===== src/rtl/uart_pkg.sv =====
`default_nettype none
// ============================================================================
//  Module   : uart_pkg
//  Brief    : Shared UART types and constants (receive and transmit sides).
//  Revision : 1.0 - initial release
// ============================================================================
package uart_pkg;

    // Deframer states; PARITY is only reached when parity support is built in
    typedef enum logic [2:0] {
        IDLE   = 3'd0,
        START  = 3'd1,
        DATA   = 3'd2,
        PARITY = 3'd3,
        STOP   = 3'd4,
        BREAK  = 3'd5
    } rx_state_t;

    localparam logic [15:0] WTIME_DEFAULT = 16'h0364;
    localparam int          DATA_BITS     = 8;

endpackage
`default_nettype wire


===== src/rtl/sync_fifo.sv =====
`default_nettype none
// ============================================================================
//  Module   : sync_fifo
//  Brief    : Single-clock FIFO with registered head; a push into a full FIFO
//             is accepted only when a pop happens in the same cycle, otherwise
//             it is dropped and flagged on o_overrun.
//  Revision : 1.0 - initial release
// ============================================================================
module sync_fifo #(
    parameter int WIDTH = 8,
    parameter int DEPTH = 4
) (
    input  logic             clk,
    input  logic             nrst,
    input  logic             i_push,
    input  logic [WIDTH-1:0] i_push_data,
    input  logic             i_pop,
    output logic [WIDTH-1:0] o_pop_data,
    output logic             o_valid,
    output logic             o_overrun
);

    localparam int c_aw = $clog2(DEPTH);
    localparam int c_cw = c_aw + 1;

    logic [WIDTH-1:0] r_mem [DEPTH];
    logic [c_aw-1:0]  r_wr_ptr;
    logic [c_aw-1:0]  r_rd_ptr;
    logic [c_cw-1:0]  r_count;

    logic w_full;
    logic w_empty;
    logic w_pop;
    logic w_push;

    assign w_empty    = (r_count == '0);
    assign w_full     = (r_count == c_cw'(DEPTH));
    assign w_pop      = i_pop & ~w_empty;
    assign w_push     = i_push & (~w_full | w_pop);
    assign o_overrun  = i_push & w_full & ~w_pop;
    assign o_valid    = ~w_empty;
    // Head is forced to zero while empty so a reset FIFO presents 0
    assign o_pop_data = w_empty ? '0 : r_mem[r_rd_ptr];

    // Storage array; contents need no reset because the count gates visibility
    always_ff @(posedge clk) begin
        if (w_push) begin
            r_mem[r_wr_ptr] <= i_push_data;
        end
    end

    // Pointers wrap naturally (power-of-two depth); count tracks occupancy
    always_ff @(posedge clk or negedge nrst) begin
        if (!nrst) begin
            r_wr_ptr <= '0;
            r_rd_ptr <= '0;
            r_count  <= '0;
        end else begin
            if (w_push) begin
                r_wr_ptr <= r_wr_ptr + c_aw'(1);
            end
            if (w_pop) begin
                r_rd_ptr <= r_rd_ptr + c_aw'(1);
            end
            case ({w_push, w_pop})
                2'b10:   r_count <= r_count + c_cw'(1);
                2'b01:   r_count <= r_count - c_cw'(1);
                default: r_count <= r_count;
            endcase
        end
    end

endmodule
`default_nettype wire


===== src/rtl/uart_rx_frame.sv =====
`default_nettype none
// ============================================================================
//  Module   : uart_rx_frame
//  Brief    : UART receiver (8 data bits, LSB first, 1 stop bit, idle high)
//             feeding a valid/ready stream through a small output FIFO.
//             Build option UART_RX_PARITY_EN adds an even-parity bit between
//             the data and the stop bit; mismatches drop the byte and pulse
//             o_frame_err.
//  Revision : 1.0 - initial release
// ============================================================================
module uart_rx_frame
    import uart_pkg::*;
#(
    parameter logic [15:0] WTIME      = WTIME_DEFAULT,
    parameter int          FIFO_DEPTH = 4
) (
    input  logic       clk,
    input  logic       nrst,
    input  logic       uart_txd_in,
    output logic [7:0] o_data,
    output logic       o_valid,
    input  logic       o_ready,
    output logic       o_frame_err,
    output logic       o_overrun
);

    // Half-bit sample point for the start bit, full-bit for everything after
    localparam logic [15:0] c_half_last = (WTIME >> 1) - 16'd1;
    localparam logic [15:0] c_full_last = WTIME - 16'd1;
    localparam logic [2:0]  c_idx_last  = 3'(DATA_BITS - 1);

    logic                 r_sync1;
    logic                 r_sync2;
    rx_state_t            r_state;
    rx_state_t            w_state_nxt;
    logic [15:0]          r_cnt;
    logic [2:0]           r_idx;
    logic [DATA_BITS-1:0] r_shift;

    logic w_rx;
    logic w_cnt_clr;
    logic w_shift_en;
    logic w_par_chk;
    logic w_par_err;
    logic w_push;
    logic w_ferr;
    logic w_bit_done;

    assign w_rx       = r_sync2;
    assign w_bit_done = (r_cnt == c_full_last);

    // Two-flop synchronizer; resets to the idle (high) line level
    always_ff @(posedge clk or negedge nrst) begin
        if (!nrst) begin
            r_sync1 <= 1'b1;
            r_sync2 <= 1'b1;
        end else begin
            r_sync1 <= uart_txd_in;
            r_sync2 <= r_sync1;
        end
    end

    // State register with bit-time counter, bit index and data shifter
    always_ff @(posedge clk or negedge nrst) begin
        if (!nrst) begin
            r_state <= IDLE;
            r_cnt   <= '0;
            r_idx   <= '0;
            r_shift <= '0;
        end else begin
            r_state <= w_state_nxt;
            r_cnt   <= w_cnt_clr ? 16'd0 : r_cnt + 16'd1;
            if (r_state != DATA) begin
                r_idx <= '0;
            end else if (w_shift_en) begin
                r_idx <= r_idx + 3'd1;
            end
            // LSB arrives first, so shifting in from the top lands it at bit 0
            if (w_shift_en) begin
                r_shift <= {w_rx, r_shift[DATA_BITS-1:1]};
            end
        end
    end

`ifdef UART_RX_PARITY_EN
    logic r_par_err;

    // Even parity: data ones plus parity bit must be even
    always_ff @(posedge clk or negedge nrst) begin
        if (!nrst) begin
            r_par_err <= 1'b0;
        end else if (r_state == IDLE) begin
            r_par_err <= 1'b0;
        end else if (w_par_chk) begin
            r_par_err <= (^r_shift) ^ w_rx;
        end
    end

    assign w_par_err = r_par_err;
`else
    assign w_par_err = 1'b0;
`endif

    // Next-state and per-cycle strobes of the deframer
    always_comb begin
        w_state_nxt = r_state;
        w_cnt_clr   = 1'b0;
        w_shift_en  = 1'b0;
        w_par_chk   = 1'b0;
        w_push      = 1'b0;
        w_ferr      = 1'b0;
        case (r_state)
            IDLE: begin
                w_cnt_clr = 1'b1;
                if (!w_rx) begin
                    w_state_nxt = START;
                end
            end
            START: begin
                // A start bit that is high again at mid-bit was a glitch
                if (r_cnt == c_half_last) begin
                    w_cnt_clr   = 1'b1;
                    w_state_nxt = w_rx ? IDLE : DATA;
                end
            end
            DATA: begin
                if (w_bit_done) begin
                    w_cnt_clr  = 1'b1;
                    w_shift_en = 1'b1;
                    if (r_idx == c_idx_last) begin
`ifdef UART_RX_PARITY_EN
                        w_state_nxt = PARITY;
`else
                        w_state_nxt = STOP;
`endif
                    end
                end
            end
`ifdef UART_RX_PARITY_EN
            PARITY: begin
                if (w_bit_done) begin
                    w_cnt_clr   = 1'b1;
                    w_par_chk   = 1'b1;
                    w_state_nxt = STOP;
                end
            end
`endif
            STOP: begin
                // Returning to IDLE mid-stop-bit re-arms for a back-to-back frame
                if (w_bit_done) begin
                    w_cnt_clr = 1'b1;
                    if (!w_rx) begin
                        w_ferr      = 1'b1;
                        w_state_nxt = BREAK;
                    end else if (w_par_err) begin
                        w_ferr      = 1'b1;
                        w_state_nxt = IDLE;
                    end else begin
                        w_push      = 1'b1;
                        w_state_nxt = IDLE;
                    end
                end
            end
            BREAK: begin
                // Hold off new starts until the line has gone back high
                w_cnt_clr = 1'b1;
                if (w_rx) begin
                    w_state_nxt = IDLE;
                end
            end
            default: begin
                w_cnt_clr   = 1'b1;
                w_state_nxt = IDLE;
            end
        endcase
    end

    assign o_frame_err = w_ferr;

    sync_fifo #(
        .WIDTH (DATA_BITS),
        .DEPTH (FIFO_DEPTH)
    ) u_fifo (
        .clk         (clk),
        .nrst        (nrst),
        .i_push      (w_push),
        .i_push_data (r_shift),
        .i_pop       (o_ready),
        .o_pop_data  (o_data),
        .o_valid     (o_valid),
        .o_overrun   (o_overrun)
    );

endmodule
`default_nettype wire

===== config.mk =====
export PLATFORM = asap7
export DESIGN_NAME = uart_rx_frame
export DESIGN_NICKNAME = d
export VERILOG_FILES = /design/src/rtl/uart_pkg.sv /design/src/rtl/sync_fifo.sv /design/src/rtl/uart_rx_frame.sv
export SDC_FILE = /design/constraint.sdc
export NUM_CORES = 1
export LEC_CHECK = 0
export BUFFER_PORTS_ARGS = -buffer_cell BUFx2_ASAP7_75t_R
export CAP_MARGIN = 20
export CORE_MARGIN = 1.2
export CORE_UTILIZATION = 60
export CORNER = TC
export DETAILED_ROUTE_END_ITERATION = 7
export PLACE_DENSITY = 0.8
export SETUP_SLACK_MARGIN = 30.0
export SYNTH_ARGS = -nofsm -noshare
export SYNTH_HDL_FRONTEND = slang
export SYNTH_SLANG_ARGS = --single-unit

===== constraint.sdc =====
# times in ps, capacitances in fF
create_clock -name clk -period 570 [get_ports clk]
set_clock_uncertainty 20 [all_clocks]
set_input_delay 28.5 -clock clk [delete_from_list [all_inputs] [get_ports clk]]
set_output_delay 28.5 -clock clk [all_outputs]
set_load 5 [all_outputs]

==> flow_metrics.tcl, run 1 <==
set metrics [dict create \
    grt_usage 0.07678 \
    ff_latch_area_um2 24.12 \
    tritoncts "built" \
    synth_top_cell_by_area "DFFASRHQNx1" \
    grt_pass1_wl_mm 1.393 \
    status "finished clean" \
    gp_congestion 0.5625 \
    ys_top_cells_by_area "DFFASRHQNx1 (28%), DFFHQNx1 (18%), NAND2x1 (13%), OA21x2 (10%), AND3x1 (4.0%)" \
    syn2layout_area_growth_pct 9.265 \
    chipWidth_um 11.72 \
    fin_crit_sh 0.7270 \
    synthDistinctLibCells 28 \
    path_max_fanout 16 \
    wl_m2_um 338 \
    vias 3426 \
    fin_crit_ps 414.4 \
    drt_iter0_markers 96 \
    drive_gt1_frac 0.3212 \
    wl_um 833 \
    ant_nets 0 \
    vias_per_cell 6.784 \
    max-clock-path-buffers 2 \
    rsz0062_at_grt "no" \
    yosysSeqAreaShare 0.4629 \
    final.fill_count 426 \
    m4_length_um 79 \
    hpwl_um 577.3 \
    cts_buffers 9 \
    wl_m3_um 398 \
    drv_slew 0 \
    hp-class "in2reg" \
    ys_warn_count 1 \
    cap_violations 0 \
    clockRootBuffer "BUFx2" \
    synth_top_area_frac 0.2838 \
    setup_viol 0 \
    wire_per_inst_um 1.650 \
    multi_input_area_um2 23.95 \
    cts.sinks 71 \
    start_util 0.6332 \
    ys_ff_latch 71 \
    hold_violations 0 \
    fin_ws_ps 155.6 \
    first_pass_iters 4 \
    dieArea_um2 137.3 \
    h-tree-depth 3 \
    port_buffers 14 \
    route.detailed.drc 0 \
    cp_data_arrival_time_ps 445 \
    clock_latency_ps 64 \
    slew_headroom 0.4825 \
    std_cell_rows 33 \
    fin_setup_tns_ps 0 \
    syn_area_per_cell_um2 0.1378 \
    clock.fmax_mhz 2413 \
    pwr_density_cell_nw_per_um2 6088 \
    cp.required_ps 600 \
    grt_max_degree 38 \
    die_h_um 11.72 \
    fin_nets 438 \
    antenna_cells 0 \
    syn_inst 378 \
    core_um2 82.27 \
    grt_pass1_vias 3107 \
    ios 15 \
    start_kind "flip-flop" \
    synth_area_um2 52.09 \
    clk_pin_slew_worst_paths_ps 39 \
    irDropWorstVdd_mv 2.840 \
    endpoint_kind "flip-flop" \
    crit_type "reg2reg" \
    post-place-ws_ps 165.4 \
    tightest_slew_ps 165.6 \
    leakage_nw 48.16 \
    overflow 0 \
    post_cts_resize_count 0 \
]
## cell type report
cell class              instances  share of cell area
inverters                      41             0.03151
clock buffers                  12             0.02075
clock inverters                 4            0.005891
flip-flops and latches         71              0.4237
repair buffers                 26             0.03356
well taps                      66             0.03381
tie cells                      39             0.02997
multi-input cells             246              0.4208
## final timing paths
check                            start            endpoint  slack [ps]  depth (start not counted)
min in group asynchronous         nrst             r_sync1           8                          6
hold reg to reg                r_sync1             r_sync2          25                          1
max in group asynchronous         nrst          r_shift[2]         437                          6
hold / removal             uart_txd_in             r_sync1           7                          5
setup reg to reg              r_cnt[0]  u_fifo.r_mem[1][7]         156                          6
setup / recovery              r_cnt[0]  u_fifo.r_mem[1][7]         156                          6
## cell usage after synthesis, drive strengths merged
| master | number |
|---|---|
| OR3 | 20 |
| XOR2 | 3 |
| AND3 | 24 |
| DFFHQN | 32 |
| NOR3 | 1 |
| OR2 | 9 |
| OR4 | 7 |
| BUF | 19 |
| OA22 | 1 |
| OA21 | 53 |
| NAND2 | 76 |
| NOR2 | 2 |
| INV | 41 |
| AND4 | 6 |
| AND2 | 8 |
| OA211 | 18 |
| AOI21 | 1 |
| TIEHI | 1 |
| OR5 | 3 |
| AND5 | 1 |
| AO21 | 5 |
| XNOR2 | 4 |
| OAI21 | 4 |
| DFFASRHQN | 39 |
## layout by cell type, fill, tap and decap left out, types with 9 or more instances in the layout
cell type	count
NAND2x1	76
OA21x2	53
INVx1	41
DFFASRHQNx1	39
TIEHIx1	39
BUFx2	34
DFFHQNx1	32
AND3x1	24
OR3x1	20
OA211x2	18
OR2x2	9
## critical path, cell delays in order (launching register included)
cell         delay [ps]
DFFASRHQNx1          88
OR4x1                52
OR3x1                40
OR4x2                59
OR3x1                82
NAND2x1              29
OA21x2               26
## power by group
| group | leakage (nW) | switching [mW] | total [mW] | internal, mW |
|---|---|---|---|---|
| clock network | 1.75 | 0.0544 | 0.0914 | 0.0370 |
| registers | 13.1 | 0.00758 | 0.134 | 0.126 |
| logic | 33.3 | 0.0675 | 0.121 | 0.0538 |
## registers in the layout, summed over array words and instances (netlist names)
name	flops
r_cnt	16
u_fifo.r_rd_ptr	2
r_shift	8
u_fifo.r_mem	32
u_fifo.r_wr_ptr	2
r_idx	3
u_fifo.r_count	3
r_sync1	1
r_sync2	1
r_state	3
## cell families after synthesis
group                     Yosys count  share of synthesized area
AOI/OAI and AO/OA                  82                     0.1665
DFF                                71                     0.4629
other                               1                  0.0008396
buffers and inverters              60                    0.07641
and+or+nand+nor                   157                     0.2718
xor gates and xnor gates            7                    0.02155
## per-stage QoR
| stage | cells | hold WS (ps) | instance area (µm²) | power, mW | utilization |
|---|---|---|---|---|---|
| after CTS | 505 | 5.194 | 56.92 | 0.3469 | 0.6918 |
| after detailed placement | 478 | 14.02 | 54.60 | 0.2590 | 0.6637 |
| after global placement | 478 | 13.91 | 54.60 | 0.2589 | 0.6637 |
| after floorplan | 416 | -18.17 | 53.76 | 0.2379 | - |
| final | 505 | 7.454 | 56.92 | 0.3465 | 0.6918 |
| after global routing | 505 | 5.363 | 56.92 | 0.3562 | 0.6918 |
## what timing repair did
item / in CTS / in global routing
hold buffers: 11 / 0
setup buffers: 0 / 0
hold endpoints to repair: 43 / 0
## per-layer routing
metal / part of all wire / GRT usage
M5: 0.019 / 0.02022
M7: 0 / 0
M2: 0.41 / 0.1866
M6: 0 / 0
M3: 0.48 / 0.1502
M4: 0.095 / 0.01785
Note: power is estimated with default switching activity, not from simulation.
==> inputs of run 2 (changes only) <==
==> constraint.sdc (replaced) <==
# times in ps, capacitances in fF
create_clock -name clk -period 430 [get_ports clk]
set_clock_uncertainty 20 [all_clocks]
set_input_delay 21.5 -clock clk [delete_from_list [all_inputs] [get_ports clk]]
set_output_delay 21.5 -clock clk [all_outputs]
set_load 5 [all_outputs]
==> run 2 against run 1 <==
  * Maximum frequency rose by 7.5%
  * Power is 29% higher
  * Global-route usage grew 0.18 points
  * Clock power is 17% higher
  * Setup slack worse by 110 ps
  * First-iteration DRC count up 25%
  * Design area is 1.8% higher
  * Sequential share of layout area shrank 0.76 points
  * Final cell count increased by 3.0%
  * Worst hold slack worse by 0.10 ps
  * Core utilization rose by 1.3 points
  * Flip-flop and latch count is the same
  * Critical path type unchanged
  * Largest power group unchanged
  * Highest routed layer unchanged
==> flow_metrics.tcl, run 2 (synthesis results as in run 1) <==
set metrics [dict create \
    largest-register "u_fifo.r_mem" \
    final_area_um2 57.96 \
    clockRootBuffer "BUFx2" \
    endpoint_kind "flip-flop" \
    route.detailed.drc 0 \
    fin_crit_sh 0.8967 \
    holdBufCountCts 14 \
    tritoncts "built" \
    gp_congestion 0.5690 \
    fin_setup_tns_ps 0 \
    setup_viol 0 \
    drv_slew 0 \
    cts.sinks 71 \
    multi_input_area_um2 23.95 \
    grt_usage 0.07855 \
    drive_gt1_frac 0.3436 \
    hold_violations 0 \
    post_cts_resize_count 0 \
    grt_pass1_wl_mm 1.422 \
    postCtsSetupBuffers 0 \
    cap_violations 0 \
    wl_m2_um 337 \
    cts_buffers 9 \
    crit_type "reg2reg" \
    dieArea_um2 137.3 \
    pwr_density_cell_nw_per_um2 7687 \
    grt_max_degree 38 \
    core_um2 82.27 \
    port_buffers 14 \
    cp.required_ps 473 \
    cp_data_arrival_time_ps 428 \
    path_max_fanout 15 \
    layout_common_cells "NAND2x1 (76), OA21x2 (53), INVx1 (41)" \
    drt_iter0_markers 120 \
    std_cell_rows 33 \
    status "finished clean" \
    clock.fmax_mhz 2594 \
    hpwl_um 578.1 \
    clk_pin_slew_worst_paths_ps 37 \
    irDropWorstVdd_mv 3.098 \
    layout_commonest_cell "NAND2x1" \
    chipWidth_um 11.72 \
    placed_cell_area_um2 55.65 \
    final.fill_count 440 \
    fin_crit_ps 385.6 \
    grt_pass1_vias 3122 \
    tightest_slew_ps 167.1 \
    ant_nets 0 \
    wl_um 832 \
    start_kind "flip-flop" \
    largest_register_ffs 32 \
    rsz0062_at_grt "no" \
    wl_m3_um 400 \
    fin_nets 453 \
    hp-class "in2reg" \
    vias 3401 \
    vias_per_cell 6.540 \
    wire_per_inst_um 1.600 \
    clock_latency_ps 63 \
    syn2layout_area_growth_pct 11.25 \
    first_pass_iters 3 \
    overflow 0 \
    m4_length_um 77 \
    max-clock-path-buffers 2 \
    ios 15 \
    start_util 0.6332 \
    antenna_cells 0 \
    ff_latch_area_um2 24.12 \
    die_h_um 11.72 \
    reg_top3 "u_fifo.r_mem (32), r_cnt (16), r_shift (8)" \
    leakage_nw 50.32 \
    h-tree-depth 3 \
    slew_headroom 0.4779 \
]
[run 2: cell types whose count changed in the layout (fill, tap and decap cells not counted), sizes merged]
cell	before	now
INV	45	46
BUF	38	52
[run 2: final timing paths]
check                           slack (ps)      from  cells past startpoint                 end
worst max register to register          44  r_cnt[8]                      6  u_fifo.r_mem[1][7]
worst max-delay path                    44  r_cnt[8]                      6  u_fifo.r_mem[1][7]
worst min register to register          21   r_sync1                      1             r_sync2
min in group asynchronous               16      nrst                      7             r_sync1
worst min-delay path                     7   o_ready                      4  u_fifo.r_rd_ptr[1]
max in group asynchronous              290      nrst                      7          r_shift[5]
[run 2: where the power goes]
part           switching, mW  internal, mW  total (mW)
clock network         0.0720        0.0347       0.107
registers             0.0105         0.167       0.178
logic                 0.0892        0.0718       0.161
total                  0.172         0.274       0.446
[run 2: metal layers]
metal,track usage,part of all wire,vias up
M7,0,0,-
M6,0,0,0
M5,0.02112,0.020,0
M4,0.01989,0.093,20
M3,0.1531,0.48,194
M2,0.1899,0.41,1824
M1,-,-,1363
[run 2: final cells by class]
cell class	count	share of cell area
clock inverter	5	0.006792
timing repair buffer	41	0.05484
clock buffer	11	0.01535
tap	66	0.03321
multi-input combinational	246	0.4133
sequential	71	0.4161
tie	39	0.02943
inverter	41	0.03094
[run 2: worst max-delay path: stages (launching register included)]
cell         delay (ps)
DFFASRHQNx1          68
OR4x1                46
OR3x1                39
OR4x2                59
OR3x1                82
BUFx3                42
OA21x2               24
[run 2: through the flow]
step | util | hold WS (ps) | total power, mW | setup WS (ps) | instances
3_3_place_gp | 0.6764 | 6.865 | 0.3433 | 56.22 | 490
3_5_place_dp | 0.6764 | 7.014 | 0.3440 | 51.08 | 490
6_report | 0.7044 | 7.351 | 0.4455 | 44.43 | 520
4_1_cts | 0.7044 | 5.111 | 0.4469 | 48.04 | 520
5_1_grt | 0.7044 | 3.718 | 0.4613 | 32.30 | 520
2_1_floorplan | - | -25.17 | 0.3153 | 64.33 | 416
==> inputs of run 3 (changes only) <==
--- a/config.mk
+++ b/config.mk
@@ -12,7 +12,9 @@
 export CORNER = TC
 export DETAILED_ROUTE_END_ITERATION = 7
 export PLACE_DENSITY = 0.8
+export RECOVER_POWER = 50
 export SETUP_SLACK_MARGIN = 30.0
+export SKIP_CTS_REPAIR_TIMING = 1
 export SYNTH_ARGS = -nofsm -noshare
 export SYNTH_HDL_FRONTEND = slang
 export SYNTH_SLANG_ARGS = --single-unit
==> run 3 against run 2 <==
  * Power is essentially flat
  * Combinational power hardly changed
  * Worst hold slack worse by 0.51 ps
  * Largest power group unchanged
  * Highest routed layer unchanged
==> flow_metrics.tcl, run 3 (synthesis results as in run 1) <==
set metrics [dict create \
    cap_violations 0 \
    vias 3427 \
    grt_max_degree 40 \
    first_pass_iters 4 \
    grt_usage 0.07680 \
    wire_per_inst_um 1.606 \
    setup_viol 0 \
    netSwitchingPower_mw 0.1715 \
    irDropWorstVdd_mv 3.096 \
    m4_length_um 71 \
    crit_type "reg2reg" \
    clock_latency_ps 64 \
    wl_m3_um 401 \
    max-clock-path-buffers 2 \
    antenna_cells 0 \
    crit_slowest_cell "OR3x1" \
    syn2layout_area_growth_pct 11.22 \
    crit_chain "OR4x1 > OR3x1 > OR4x1 > OR3x1 > BUFx3 > OA21x2" \
    hp-class "in2reg" \
    dp.cells 490 \
    grt_pass1_vias 3060 \
    start_kind "flip-flop" \
    switching_share 0.3852 \
    gp_congestion 0.5690 \
    reg_top3 "u_fifo.r_mem (32), r_cnt (16), r_shift (8)" \
    leakage_nw 50.27 \
    fin_setup_tns_ps 0 \
    cts.sinks 71 \
    path_max_fanout 15 \
    drive_gt1_frac 0.3414 \
    grt_pass1_wl_mm 1.391 \
    wl_m2_um 342 \
    ant_nets 0 \
    hpwl_um 578.1 \
    slew_headroom 0.4786 \
    hold_path_startpoint "o_ready" \
    final.fill_count 440 \
    h-tree-depth 3 \
    overflow 0 \
    hold_violations 0 \
    comb_power_share 0.361 \
    ff2ff_path_depth 6 \
    tightest_slew_ps 166.8 \
    chipWidth_um 11.72 \
    drt_iter0_markers 136 \
    largest-register "u_fifo.r_mem" \
    drv_slew 0 \
    layout_common_cells "NAND2x1 (76), OA21x2 (53), INVx1 (41)" \
    r2r_start "r_cnt[8]" \
    fin_nets 453 \
    core_um2 82.27 \
    status "finished clean" \
    p_seq_frac 0.399 \
    max_stage_delay_ps 84 \
    tritoncts "built" \
    pwr_density_cell_nw_per_um2 7686 \
    ios 15 \
    cp.required_ps 473 \
    vias_per_cell 6.590 \
    clock.fmax_mhz 2573 \
    internal_power_mw 0.2738 \
    instances_no_fill 520 \
    cts_buffers 9 \
    critPathLaunch "r_cnt[8]" \
    fin_crit_ps 388.6 \
    std_cell_rows 33 \
    fin_crit_sh 0.9037 \
    min_path_cells 4 \
    clk_pin_slew_worst_paths_ps 37 \
    wl_um 835 \
    start_util 0.6332 \
    p_clk_frac 0.240 \
    die_h_um 11.72 \
    dieArea_um2 137.3 \
    endpoint_kind "flip-flop" \
    rsz0062_at_grt "no" \
    cp_data_arrival_time_ps 431 \
    layout_commonest_cell "NAND2x1" \
    clockRootBuffer "BUFx2" \
    route.detailed.drc 0 \
    port_buffers 14 \
    largest_register_ffs 32 \
]
[run 3: cell count changes in the layout (fill, tap and decap cells not counted)]
cell,previous run,this run
OR4x1,4,5
OR4x2,3,2
[run 3: critical path, delay by kind of cell, from the launching register on]
family          cells  cell delay (ps)
flops               1               68
simple gates        4              228
buf+inv             1               42
compound gates      1               24
[run 3: through the flow]
| step | setup WS (ps) | utilization | total power [mW] | hold WS [ps] | area (µm²) |
|---|---|---|---|---|---|
| 2_1_floorplan | 64.33 | - | 0.3153 | -25.17 | 53.76 |
| 3_3_place_gp | 56.22 | 0.6764 | 0.3433 | 6.865 | 55.65 |
| 3_5_place_dp | 51.08 | 0.6764 | 0.3440 | 7.014 | 55.65 |
| 4_1_cts | 48.04 | 0.6920 | 0.4448 | -71.44 | 56.93 |
| 5_1_grt | 28.53 | 0.7042 | 0.4613 | 3.718 | 57.94 |
| 6_report | 41.40 | 0.7042 | 0.4454 | 6.843 | 57.94 |
[run 3: worst paths after layout]
kind / end / slack [ps]
worst max-delay path: u_fifo.r_mem[1][7] / 41
worst min-delay path: u_fifo.r_rd_ptr[1] / 7
worst max register to register: u_fifo.r_mem[1][7] / 41
worst min register to register: r_sync2 / 21
max in group asynchronous: r_shift[6] / 290
min in group asynchronous: r_sync1 / 17
[run 3: cell type report]
type                       count  area, µm²  area share
multi-input combinational    246      23.94      0.4132
clock buffer                  11     0.8894     0.01535
inverter                      41      1.793     0.03095
clock inverter                 5     0.3937    0.006794
sequential                    71      24.12      0.4162
timing repair buffer          41      3.178     0.05486
tie                           39      1.706     0.02944
tap                           66      1.925     0.03322
[run 3: per-layer routing]
layer	share of wire	global-route usage
M7	0	0
M4	0.085	0.01931
M2	0.41	0.1854
M3	0.48	0.1505
M6	0	0
M5	0.024	0.02022
[run 3: power groups by stage]
stage	logic [mW]	registers [mW]	clock network, mW
detailed placement	0.160	0.184	0
floorplan	0.133	0.182	0
CTS	0.160	0.177	0.107
finish	0.161	0.178	0.107
global route	0.169	0.179	0.113
global placement	0.159	0.184	0
